## src/rtl/seg_decode_in_if.sv

```systemverilog
// Bundles the segment-decoder input buses and the valid/ack result port.
// The master side drives the segment buses and ack; the slave side is the decoder.
interface seg_decode_in_if;
  logic [6:0] seg_u;
  logic [6:0] seg_d;
  logic       sinal_in;
  logic [7:0] n;
  logic       sinal;
  logic       valid;
  logic       ack;
  logic       err;

  modport master (
    output seg_u, seg_d, sinal_in, ack,
    input  n, sinal, valid, err
  );

  modport slave (
    input  seg_u, seg_d, sinal_in, ack,
    output n, sinal, valid, err
  );
endinterface

```

## src/rtl/seg_decode_in.sv

```systemverilog
// Turns two debounced active-low 7-segment digits plus a sign back into a signed 0..99 value.
// The valid/ack result is held until ack. Optional macro DECODE_BLANK_EN: an all-off tens digit decodes as 0.
module seg_decode_in #(
  parameter int SYNC_STAGES   = 2,
  parameter int STABLE_CYCLES = 4
) (
  input logic          clk,
  input logic          rst,
  seg_decode_in_if.slave bus
);
  localparam logic [7:0] CNT_MAX = 8'(STABLE_CYCLES - 1);

  typedef enum logic {SCAN, HOLD} state_t;

  logic [SYNC_STAGES-1:0][14:0] sync_q;
  logic [SYNC_STAGES:0]         fill_q;
  logic [14:0] w_s;
  logic [14:0] w_prev;
  logic [14:0] w_last;
  logic        have_last;
  logic [7:0]  cnt;
  state_t      state;
  logic [7:0]  n_q;
  logic        sinal_q;
  logic        valid_q;
  logic        err_q;

  logic        same;
  logic [4:0]  dec_u;
  logic [4:0]  dec_d;
  logic        bad;
  logic [7:0]  value;

  // Returns {legal, digit}.
  function automatic logic [4:0] decode(input logic [6:0] p);
    case (p)
      7'b0000001: decode = {1'b1, 4'd0};
      7'b1001111: decode = {1'b1, 4'd1};
      7'b0010010: decode = {1'b1, 4'd2};
      7'b0000110: decode = {1'b1, 4'd3};
      7'b1001100: decode = {1'b1, 4'd4};
      7'b0100100: decode = {1'b1, 4'd5};
      7'b0100000: decode = {1'b1, 4'd6};
      7'b0001111: decode = {1'b1, 4'd7};
      7'b0000000: decode = {1'b1, 4'd8};
      7'b0000100: decode = {1'b1, 4'd9};
      default:    decode = 5'd0;
    endcase
  endfunction

  always_ff @(posedge clk or posedge rst) begin
    if (rst) begin
      sync_q <= '0;
      fill_q <= '0;
    end else begin
      sync_q[0] <= {bus.sinal_in, bus.seg_d, bus.seg_u};
      for (int i = 1; i < SYNC_STAGES; i++) begin
        sync_q[i] <= sync_q[i-1];
      end
      fill_q <= {fill_q[SYNC_STAGES-1:0], 1'b1};
    end
  end

  assign w_s = sync_q[SYNC_STAGES-1];
  // The reset contents of the sync chain and w_prev are not real samples, so they never count
  // as stable; this is what makes a held word take the full latency after reset.
  assign same = (w_s == w_prev) && fill_q[SYNC_STAGES];

  assign dec_u = decode(w_s[6:0]);
`ifdef DECODE_BLANK_EN
  assign dec_d = (w_s[13:7] == 7'b1111111) ? {1'b1, 4'd0} : decode(w_s[13:7]);
`else
  assign dec_d = decode(w_s[13:7]);
`endif
  assign bad   = !(dec_u[4] && dec_d[4]);
  assign value = {4'd0, dec_d[3:0]} * 8'd10 + {4'd0, dec_u[3:0]};

  always_ff @(posedge clk or posedge rst) begin
    if (rst) begin
      w_prev    <= '0;
      w_last    <= '0;
      have_last <= 1'b0;
      cnt       <= '0;
      state     <= SCAN;
      n_q       <= '0;
      sinal_q   <= 1'b0;
      valid_q   <= 1'b0;
      err_q     <= 1'b0;
    end else begin
      w_prev <= w_s;
      if (!same)               cnt <= '0;
      else if (cnt != CNT_MAX) cnt <= cnt + 8'd1;
      case (state)
        SCAN: begin
          if (same && cnt == CNT_MAX && (!have_last || w_s != w_last)) begin
            w_last    <= w_s;
            have_last <= 1'b1;
            n_q       <= bad ? 8'd0 : value;
            sinal_q   <= w_s[14];
            err_q     <= bad;
            valid_q   <= 1'b1;
            state     <= HOLD;
          end
        end
        HOLD: begin
          if (bus.ack) begin
            valid_q <= 1'b0;
            state   <= SCAN;
          end
        end
        default: state <= SCAN;
      endcase
    end
  end

  assign bus.n     = n_q;
  assign bus.sinal = sinal_q;
  assign bus.valid = valid_q;
  assign bus.err   = err_q;
endmodule
```

## src/flat_wrapper.sv

```systemverilog
// flat-port wrapper written by rule: the top's interface ports become plain ports
module seg_decode_in_flat 
#(
  parameter int SYNC_STAGES   = 2,
  parameter int STABLE_CYCLES = 4
)
  (clk, rst, bus_seg_u, bus_seg_d, bus_sinal_in, bus_ack, bus_n, bus_sinal, bus_valid, bus_err);
  seg_decode_in_if bus_i ();
  input logic clk;
  input logic rst;
  input wire logic [$bits(bus_i.seg_u)-1:0] bus_seg_u;
  input wire logic [$bits(bus_i.seg_d)-1:0] bus_seg_d;
  input wire logic [$bits(bus_i.sinal_in)-1:0] bus_sinal_in;
  input wire logic [$bits(bus_i.ack)-1:0] bus_ack;
  output wire logic [$bits(bus_i.n)-1:0] bus_n;
  output wire logic [$bits(bus_i.sinal)-1:0] bus_sinal;
  output wire logic [$bits(bus_i.valid)-1:0] bus_valid;
  output wire logic [$bits(bus_i.err)-1:0] bus_err;
  assign bus_i.seg_u = bus_seg_u;
  assign bus_i.seg_d = bus_seg_d;
  assign bus_i.sinal_in = bus_sinal_in;
  assign bus_i.ack = bus_ack;
  assign bus_n = bus_i.n;
  assign bus_sinal = bus_i.sinal;
  assign bus_valid = bus_i.valid;
  assign bus_err = bus_i.err;
  seg_decode_in #(.SYNC_STAGES(SYNC_STAGES), .STABLE_CYCLES(STABLE_CYCLES)) u_core (.clk(clk), .rst(rst), .bus(bus_i));
endmodule
```

## config.mk

```make
export PLATFORM = asap7
export DESIGN_NAME = seg_decode_in_flat
export DESIGN_NICKNAME = d
export VERILOG_FILES = /design/src/rtl/seg_decode_in_if.sv /design/src/rtl/seg_decode_in.sv /design/src/flat_wrapper.sv
export SDC_FILE = /design/constraint.sdc
export NUM_CORES = 1
export LEC_CHECK = 0
export BUFFER_PORTS_ARGS = -buffer_cell BUFx2_ASAP7_75t_R
export CAP_MARGIN = 0
export CORE_MARGIN = 1.5
export CORE_UTILIZATION = 40
export CORNER = TC
export CTS_BUF_LIST = BUFx4_ASAP7_75t_R
export DETAILED_ROUTE_END_ITERATION = 6
export GPL_TIMING_DRIVEN = 0
export SETUP_SLACK_MARGIN = 30.0
export SLEW_MARGIN = 20
export SYNTH_ARGS = -nofsm -noshare
export SYNTH_HDL_FRONTEND = slang
export SYNTH_SLANG_ARGS = --single-unit
```

## constraint.sdc

```tcl
# times in ps, capacitances in fF
create_clock -name clk -period 535 [get_ports clk]
set_input_delay 26.75 -clock clk [delete_from_list [all_inputs] [get_ports clk]]
set_output_delay 26.75 -clock clk [all_outputs]
set_load 3 [all_outputs]
```

Yosys cells after proc, flatten, opt, wreduce, memory -nomap -nowiden
Cells that the tools add are included.

storage, ports and cells
  input bits = 18
  output and inout port bits = 11
  bits in registers = 84
  memory bits (read-only) = 0
  logic and storage cells = 63
  RAM bits = 0
  bits in latches = 0
  memories = 0

operators by class
  equality and inequality tests = 25
  divide/modulo/power cells = 0
  reductions and logical operators = 11
  bitwise operators = 1
  $lt $le $gt $ge = 0
  $mul = 1
  shift-type cells = 0
  $add $sub $neg = 2
  muxes and demuxes = 11

operators with widths
  operator                                             number
  one-hot mux 5 bit (10 select lines)                  2
  equality test 7 x 3 -> 1 bit, second input constant  4
  equality test 7 x 6 -> 1 bit, second input constant  4
  equality test 7 bit, second input constant           4
  two-way mux 8 bit                                    3
  equality test 15 bit                                 1
  != test 15 bit                                       1
  equality test 7 x 1 -> 1 bit, second input constant  2
  equality test 7 x 4 -> 1 bit, second input constant  2
  equality test 7 x 5 -> 1 bit, second input constant  2
  zero test 7 bit                                      2
  adder 8 x 1 -> 8 bit, second input constant          1
  adder 8 x 4 -> 8 bit                                 1
  equality test 8 x 2 -> 1 bit, second input constant  1
  != test 8 x 2 -> 1 bit, second input constant        1
  multiplier 4 x 3 -> 7 bit, second input constant     1
  logical AND 1 bit                                    4
  two-way mux 1 bit                                    4
  != test 2 bit, second input constant                 2
  one-hot mux 1 bit (2 select lines)                   2
  AND reduction 2 bit                                  2
  zero test 1 bit                                      2
  != test 2 x 1 -> 1 bit, second input constant        1
  logical OR 1 bit                                     1
  NOT 1 bit                                            1

Logic depth before layout (Yosys ltp)
Gate-level depths: netlist (run 1).

  depth in word-level cells = 6
  depth in mapped cells = 11
  gate-level depth less buffers = 10

Worst setup path after synthesis (run 1)
Ideal clock, no wire load.

  path type = reg-to-reg
  start = register u_core.sync_q, in the netlist u_core.w_s[10]
  end = register u_core.n_q[4], in the netlist u_core.bus.n[4]
  setup slack = 168.4 ps
  required time = 516.2 ps
  stages on the path, launching flop included = 10
  setup time = 18.8 ps
  period minus slack after synthesis = 366.6 ps
  arrival time = 347.8 ps
  path through = DFFASRHQNx1 BUFx2 INVx1 OR5x1 AO21x1 XNOR2x2 FAx1 AND3x1 OA21x2 AO21x2

between the ends
  longest elaborated chain between the ends = 5
  elaborated cells between the ends (all ways) = 22

ends and longest elaborated chain
  what                                                                             line                                      RTL
  start, declared                                                                  seg_decode_in.sv:15                       logic [SYNC_STAGES-1:0][14:0] sync_q;
  start signal, assigned by index                                                  seg_decode_in.sv:58                       sync_q[i] <= sync_q[i-1];
  equality test 7 x 3 -> 1 bit (tied with other cells)                             seg_decode_in.sv:36                       case (p)
  one-hot mux 5 bit (10 select lines) / logical AND 1 bit (equally long branches)  seg_decode_in.sv:36, seg_decode_in.sv:67
  multiplier 4 x 3 -> 7 bit / logical AND 1 bit (equally long branches)            seg_decode_in.sv:76, seg_decode_in.sv:95
  adder 8 x 4 -> 8 bit / logical AND 1 bit (equally long branches)                 seg_decode_in.sv:76, seg_decode_in.sv:95
  two-way mux 8 bit / AND reduction 2 bit (equally long branches)                  --
  end signal, assigned                                                             seg_decode_in.sv:98                       n_q <= bad ? 8'd0 : value;
  end, declared                                                                    seg_decode_in.sv:23                       logic [7:0] n_q;

Parallel ways exist; a longest one is shown, timed or not.
A chain may end at the register's enable or synchronous reset.

Final worst setup path (run 1)
Ends and elaborated chain as after synthesis.

==> flow_metrics.tcl, run 1 <==
set metrics [dict create \
    run_status "completed" \
    finish.utilization 0.512 \
    drtPass1Iterations 2 \
    cts_max_level 3 \
    grt-ovfl-total 0 \
    design_area_um2 70.2 \
    io_pins 29 \
    syn_to_final_growth_pct 24.7 \
    port_buffers 27 \
    clk_path_buf_depth 2 \
    crit_type "flop to flop" \
    crit_chain "BUFx2 -> INVx1 -> OR5x1 -> AO21x1 -> XNOR2x2 -> FAx1 -> AND3x1 -> OA21x2 -> AO21x2" \
    coreArea_um2 137 \
    synth_simple_gate_area_frac 0.170 \
    dp_cells 543 \
    vias 3641 \
    rsz0062_at_grt "no" \
    routedWlPerCell_um 1.62 \
    synth-adder-area-share 0.00724 \
    fin_hold_ws_ps 10.4 \
    placed_area_um2 65.1 \
    grt_pass1_wl_um 1660 \
    postSynthAreaPerCell_um2 0.163 \
    synth_warnings 1 \
    synth_compound_area_frac 0.127 \
    ys_ff_latch 82 \
    cts_setup_buffers 0 \
    fin_skew_ps 4.36 \
    report.final.slew_viol_count 0 \
    clockPowerShare 0.369 \
    power_switching_uw 86.8 \
    rows 43 \
    syn-cell-area_um2 56.4 \
    clk_latency_ps 65 \
    cts_tree "done" \
    ys_seq_area_frac 0.552 \
    ant_nets 0 \
    p_seq_frac 0.486 \
    drive_gt1_frac 0.368 \
    post-route-min-period_ps 398 \
    finalWirelength_um 990 \
    die_w_um 14.9 \
    ir_worst_vdd_uv 1380 \
    grt_pass1_vias 3480 \
    cp_slowest_cell "DFFASRHQNx1" \
    required_ps 584 \
    synth_xor_xnor_area_share 0.0686 \
    max_freq_mhz 2510 \
    synth_cell_types 40 \
    post-dp-hpwl_um 703 \
    first_iter_violations 93 \
    antennaDiodeCount 0 \
    ys_async_sr_fraction 1.00 \
    yosys_most_used_dff "DFFASRHQNx1" \
    cts-root-buf "BUFx4" \
    grt_start_max_net_pins 37 \
    initial_utilization 0.410 \
    track_usage 0.0575 \
    combPwrFrac 0.144 \
    final.fill_count 719 \
    stdcell_count 610 \
    critPathMaxFanout 10 \
    cpPeakStageDelay_ps 72 \
    vias_per_cell 5.97 \
    startpoint_type "flop" \
    total_leakage_power_uw 0.0486 \
    fp.dieArea_um2 221 \
    numCtsBuffers 9 \
    clkTransAtPathRegs_ps 25 \
    die_h_um 14.9 \
    min_path_type "input pin to flop" \
    tightest_slew_ps 81.5 \
    crit_arrival_ps 447 \
    p_per_area_mw_per_mm2 3870 \
    clock_sinks 82 \
    timing.slew.headroom 0.745 \
    synth_comb_area_leader "simple AND/OR/NAND/NOR gates" \
    internal_power_uw 185 \
    swShare 0.319 \
    syn_inst 346 \
    fin_crit_sh 0.745 \
    cp-end-kind "flop" \
    finalNetCount 539 \
    route.detailed.drc 0 \
    cts_resized 0 \
    place_congestion 0.541 \
    setup_violations 0 \
    finalSetupTns_ps 0 \
    drv_cap 0 \
    hold_viol 0 \
]
power by group through the flow:
stage	Sequential [µW]	Combinational (µW)	Clock (µW)
after floorplan	136	26.2	0
final	132	39.2	100
after detailed placement	136	33.0	0
after global placement	136	31.2	0
after CTS	132	39.1	103
after global routing	132	41.6	109
critical path: cells and delay by family (launching register included):
| kind | cells | cell delay [ps] |
|---|---|---|
| buffers and inverters | 2 | 64 |
| AO/OA/AOI/OAI | 3 | 74 |
| adder cells (fa/ha/maj) | 1 | 46 |
| flip-flops | 1 | 72 |
| AND/OR/NAND/NOR | 2 | 89 |
| XOR/XNOR | 1 | 36 |
worst paths after layout:
path                       depth (start not counted)  slack [ps]           endpoint              start
min reg2reg                                        1          43     u_core.w_s[12]  u_core.sync_q[12]
max                                                9         137    u_core.bus.n[4]     u_core.w_s[10]
max reg2reg                                        9         137    u_core.bus.n[4]     u_core.w_s[10]
min in group asynchronous                          5          16   u_core.sync_q[9]                rst
max in group asynchronous                          5         485   u_core.sync_q[3]                rst
min                                                4          10  u_core.sync_q[10]       bus_seg_d[3]
layer usage:
| metal | vias up | track usage | wire length, µm |
|---|---|---|---|
| M7 | - | 0 | 0 |
| M6 | 0 | 0 | 0 |
| M5 | 0 | 0.0213 | 27 |
| M4 | 29 | 0.0183 | 63 |
| M3 | 148 | 0.119 | 513 |
| M2 | 2067 | 0.121 | 386 |
| M1 | 1397 | - | - |
synthesized netlist by cell type (2+ instances only):
library cell,n,area (µm²)
BUFx2,5,0.365
OR2x2,3,0.262
AOI22x1,2,0.292
AND3x1,14,1.22
AO21x2,5,0.510
AND2x2,15,1.31
AND5x1,4,0.467
OR5x1,4,0.467
NAND2x1,15,1.31
NOR2x1,9,0.787
AO21x1,17,1.49
AOI21x1,4,0.467
OA31x2,2,0.437
BUFx3,9,0.787
XOR2x2,10,1.60
OR4x1,6,0.612
AND4x1,13,1.33
OA211x2,3,0.350
XNOR2x2,13,2.08
BUFx6f,3,0.437
NAND3x1,2,0.321
DFFASRHQNx1,82,31.1
OA21x2,20,2.04
FAx1,2,0.408
OR3x1,9,0.787
INVx1,56,2.45
AO22x1,6,0.787
area by class of cell:
| type | count | area, µm² | share of cell area |
|---|---|---|---|
| sequential | 82 | 31.1 | 0.443 |
| multi-input combinational | 187 | 21.0 | 0.299 |
| timing repair buffer | 80 | 6.33 | 0.0901 |
| tie | 84 | 3.67 | 0.0523 |
| inverter | 58 | 2.61 | 0.0372 |
| tap | 86 | 2.51 | 0.0357 |
| buffer | 17 | 1.59 | 0.0226 |
| clock buffer | 10 | 1.02 | 0.0145 |
| clock inverter | 6 | 0.423 | 0.00602 |
stage by stage:
step	setup slack, ps	total power [µW]
3_3_place_gp	145	167
3_5_place_dp	144	169
4_1_cts	138	274
6_report	137	272
2_1_floorplan	168	162
5_1_grt	119	283
flip-flops by register name, indices dropped and copies added, names as in the netlist:
| register | cells |
|---|---|
| u_core.sync_q | 15 |
| u_core.w_prev | 15 |
| u_core.w_s | 15 |
| u_core.w_last | 14 |
| u_core.cnt | 8 |
| u_core.bus.n | 7 |
| u_core.fill_q | 3 |
| u_core.bus.err | 1 |
| u_core.bus.sinal | 1 |
| u_core.bus.valid | 1 |
| u_core.have_last | 1 |
| u_core.state | 1 |
what timing repair did:
action / CTS / global route
endpoints found under the setup margin: 0 / 0
endpoints found under the hold margin: 29 / 0
hold buffers: 51 / 0
layout by cell type, fill, tap and decap left out, drive strengths merged:
cell / instances
BUF: 107
TIEHI: 83
DFFASRHQN: 82
INV: 64
AO21: 22
OA21: 20
AND2: 15
NAND2: 15
AND3: 14
AND4: 14
XNOR2: 14
XOR2: 10
OR3: 9
NOR2: 9
AO22: 6
OR4: 6
AND5: 5
OR5: 4
AOI21: 4
OA211: 3
OR2: 3
NAND3: 3
AOI22: 2
OA31: 2
FA: 2
AO222: 1
OA22: 1
AO211: 1
AO32: 1
OAI21: 1
TIELO: 1
cells by family after synthesis:
group	count (synthesis)
simple gates	97
flops	82
buf+inv	75
compound gates	64
xor+xnor	24
fa+ha+maj	2
other cells	2
No activity file was read; power rests on OpenSTA's default activity.
==> run 2, diff against run 1 <==
- clock period: 535 -> 360 ps (I/O delays scaled with it)
==> flow_metrics.tcl, run 2 (same netlist as run 1, synthesis figures left out) <==
set metrics [dict create \
    run_status "complete, but fails checks" \
    violations "setup timing" \
    design_area_um2 74.5 \
    worstSetupStartpoint "u_core.w_s[4]" \
    required_ps 423 \
    hold_viol 0 \
    setup_violations 16 \
    finalWirelength_um 1070 \
    final.fill_count 726 \
    fp.dieArea_um2 221 \
    drive_gt1_frac 0.425 \
    io_pins 29 \
    grt_pass1_wl_um 1720 \
    coreArea_um2 137 \
    clock_sinks 82 \
    crit_type "flop to flop" \
    route.detailed.drc 0 \
    max_freq_mhz 2660 \
    fin_crit_sh 1.04 \
    report.final.slew_viol_count 0 \
    rsz0062_at_grt "yes" \
    cts-root-buf "BUFx4" \
    die_h_um 14.9 \
    first_iter_violations 64 \
    post-dp-hpwl_um 715 \
    hp-start "bus_ack" \
    die_w_um 14.9 \
    finish.utilization 0.542 \
    vias_per_cell 6.00 \
    grt-ovfl-total 0 \
    drv_cap 0 \
    drtPass1Iterations 3 \
    ir_worst_vdd_uv 2360 \
    fin_skew_ps 4.57 \
    cp-end-kind "flop" \
    finalNetCount 573 \
    clk_path_buf_depth 2 \
    cts_max_level 3 \
    track_usage 0.0604 \
    crit_arrival_ps 439 \
    total_leakage_power_uw 0.0566 \
    clkTransAtPathRegs_ps 26 \
    initial_utilization 0.410 \
    timing.rr.start "u_core.w_s[4]" \
    reg2reg_depth 12 \
    setup.worst_path.end "u_core.bus.n[5]" \
    grt_pass1_vias 3558 \
    critPathMaxFanout 5 \
    timing.slew.headroom 0.822 \
    min_path_type "input pin to flop" \
    antennaDiodeCount 0 \
    fin_ws_ps -15.6 \
    placed_area_um2 65.1 \
    grt_start_max_net_pins 37 \
    port_buffers 27 \
    p_per_area_mw_per_mm2 5550 \
    numCtsBuffers 9 \
    finalSetupTns_ps -154 \
    vias 3867 \
    rows 43 \
    startpoint_type "flop" \
    rr_endpoint "u_core.bus.n[5]" \
    final_cell_mix "95 x BUFx2, 83 x TIEHIx1, 82 x DFFASRHQNx1" \
    post-route-min-period_ps 376 \
    ant_nets 0 \
    clk_latency_ps 66 \
    syn_to_final_growth_pct 32.2 \
    rrSetupSlack_ps -16 \
    routedWlPerCell_um 1.65 \
    place_congestion 0.517 \
    tightest_slew_ps 56.9 \
    final_common_cell "BUFx2" \
    cts_tree "done" \
]
## run 2: cell count changes in the layout (fill, tap and decap cells not counted), sizes merged
cell  delta
BUF     +33
INV      +1
## run 2: repair_timing
item	4_1_cts	5_1_grt
pin swaps	5	7
hold buffers	66	0
endpoints found under the setup margin	30	34
gates cloned	3	1
endpoints found under the hold margin	99	0
setup buffers	9	6
resized for setup	19	19
## run 2: report_power, final
group	leakage, µW	switching (µW)	total (µW)	internal (µW)
sequential	0.0134	4.08	195	191
combinational	0.0415	33.4	64.9	31.4
clock	0.00166	99.4	153	53.4
## run 2: worst min path at each step
stage | depth (start not counted) | slack (ps) | endpoint
finish | 5 | 6 | u_core.state
global route | 5 | 5 | u_core.state
CTS | 5 | 3 | u_core.state
detailed placement | 1 | 23 | u_core.sync_q[7]
global placement | 1 | 23 | u_core.sync_q[10]
floorplan | 0 | 8 | u_core.sync_q[0]
## run 2: critical path, stage by stage, from the launching register on
cell	delay, ps
DFFASRHQNx1	80
BUFx3	31
AND4x1	20
AND3x1	18
OR3x1	36
AND2x2	26
FAx1	20
INVx1	17
FAx1	33
BUFx3	30
NOR2x1	11
AO22x1	27
AO21x2	24
## run 2: layer usage
metal  global-route usage  vias to the layer above  share of wire  routed length (µm)
M4                 0.0158                       27          0.066                  70
M3                  0.124                      164           0.52                 553
M2                  0.132                     2211           0.38                 410
M5                 0.0227                        0          0.028                  30
M7                      0                        -              0                   0
M1                      -                     1465              -                   -
M6                      0                        0              0                   0
## run 2: stage by stage
| stage | worst slack (ps) | hold WS [ps] | std cells | power, µW |
|---|---|---|---|---|
| 3_3_place_gp | -22.4 | 23.4 | 541 | 249 |
| 2_1_floorplan | -1.11 | 7.62 | 428 | 241 |
| 5_1_grt | -29.4 | 4.68 | 644 | 428 |
| 6_report | -15.6 | 6.01 | 644 | 413 |
| 3_5_place_dp | -23.8 | 23.5 | 543 | 251 |
| 4_1_cts | -19.1 | 3.08 | 637 | 415 |
## run 2: cell type report
cell class / count / area, µm² / share of cell area
Sequential cell: 82 / 31.1 / 0.417
Multi-Input combinational cell: 187 / 21.7 / 0.292
Timing Repair Buffer: 114 / 9.55 / 0.128
Tie cell: 84 / 3.67 / 0.0493
Inverter: 58 / 2.61 / 0.0350
Tap cell: 86 / 2.51 / 0.0337
Buffer: 17 / 1.87 / 0.0251
Clock buffer: 9 / 0.919 / 0.0123
Clock inverter: 7 / 0.539 / 0.00724
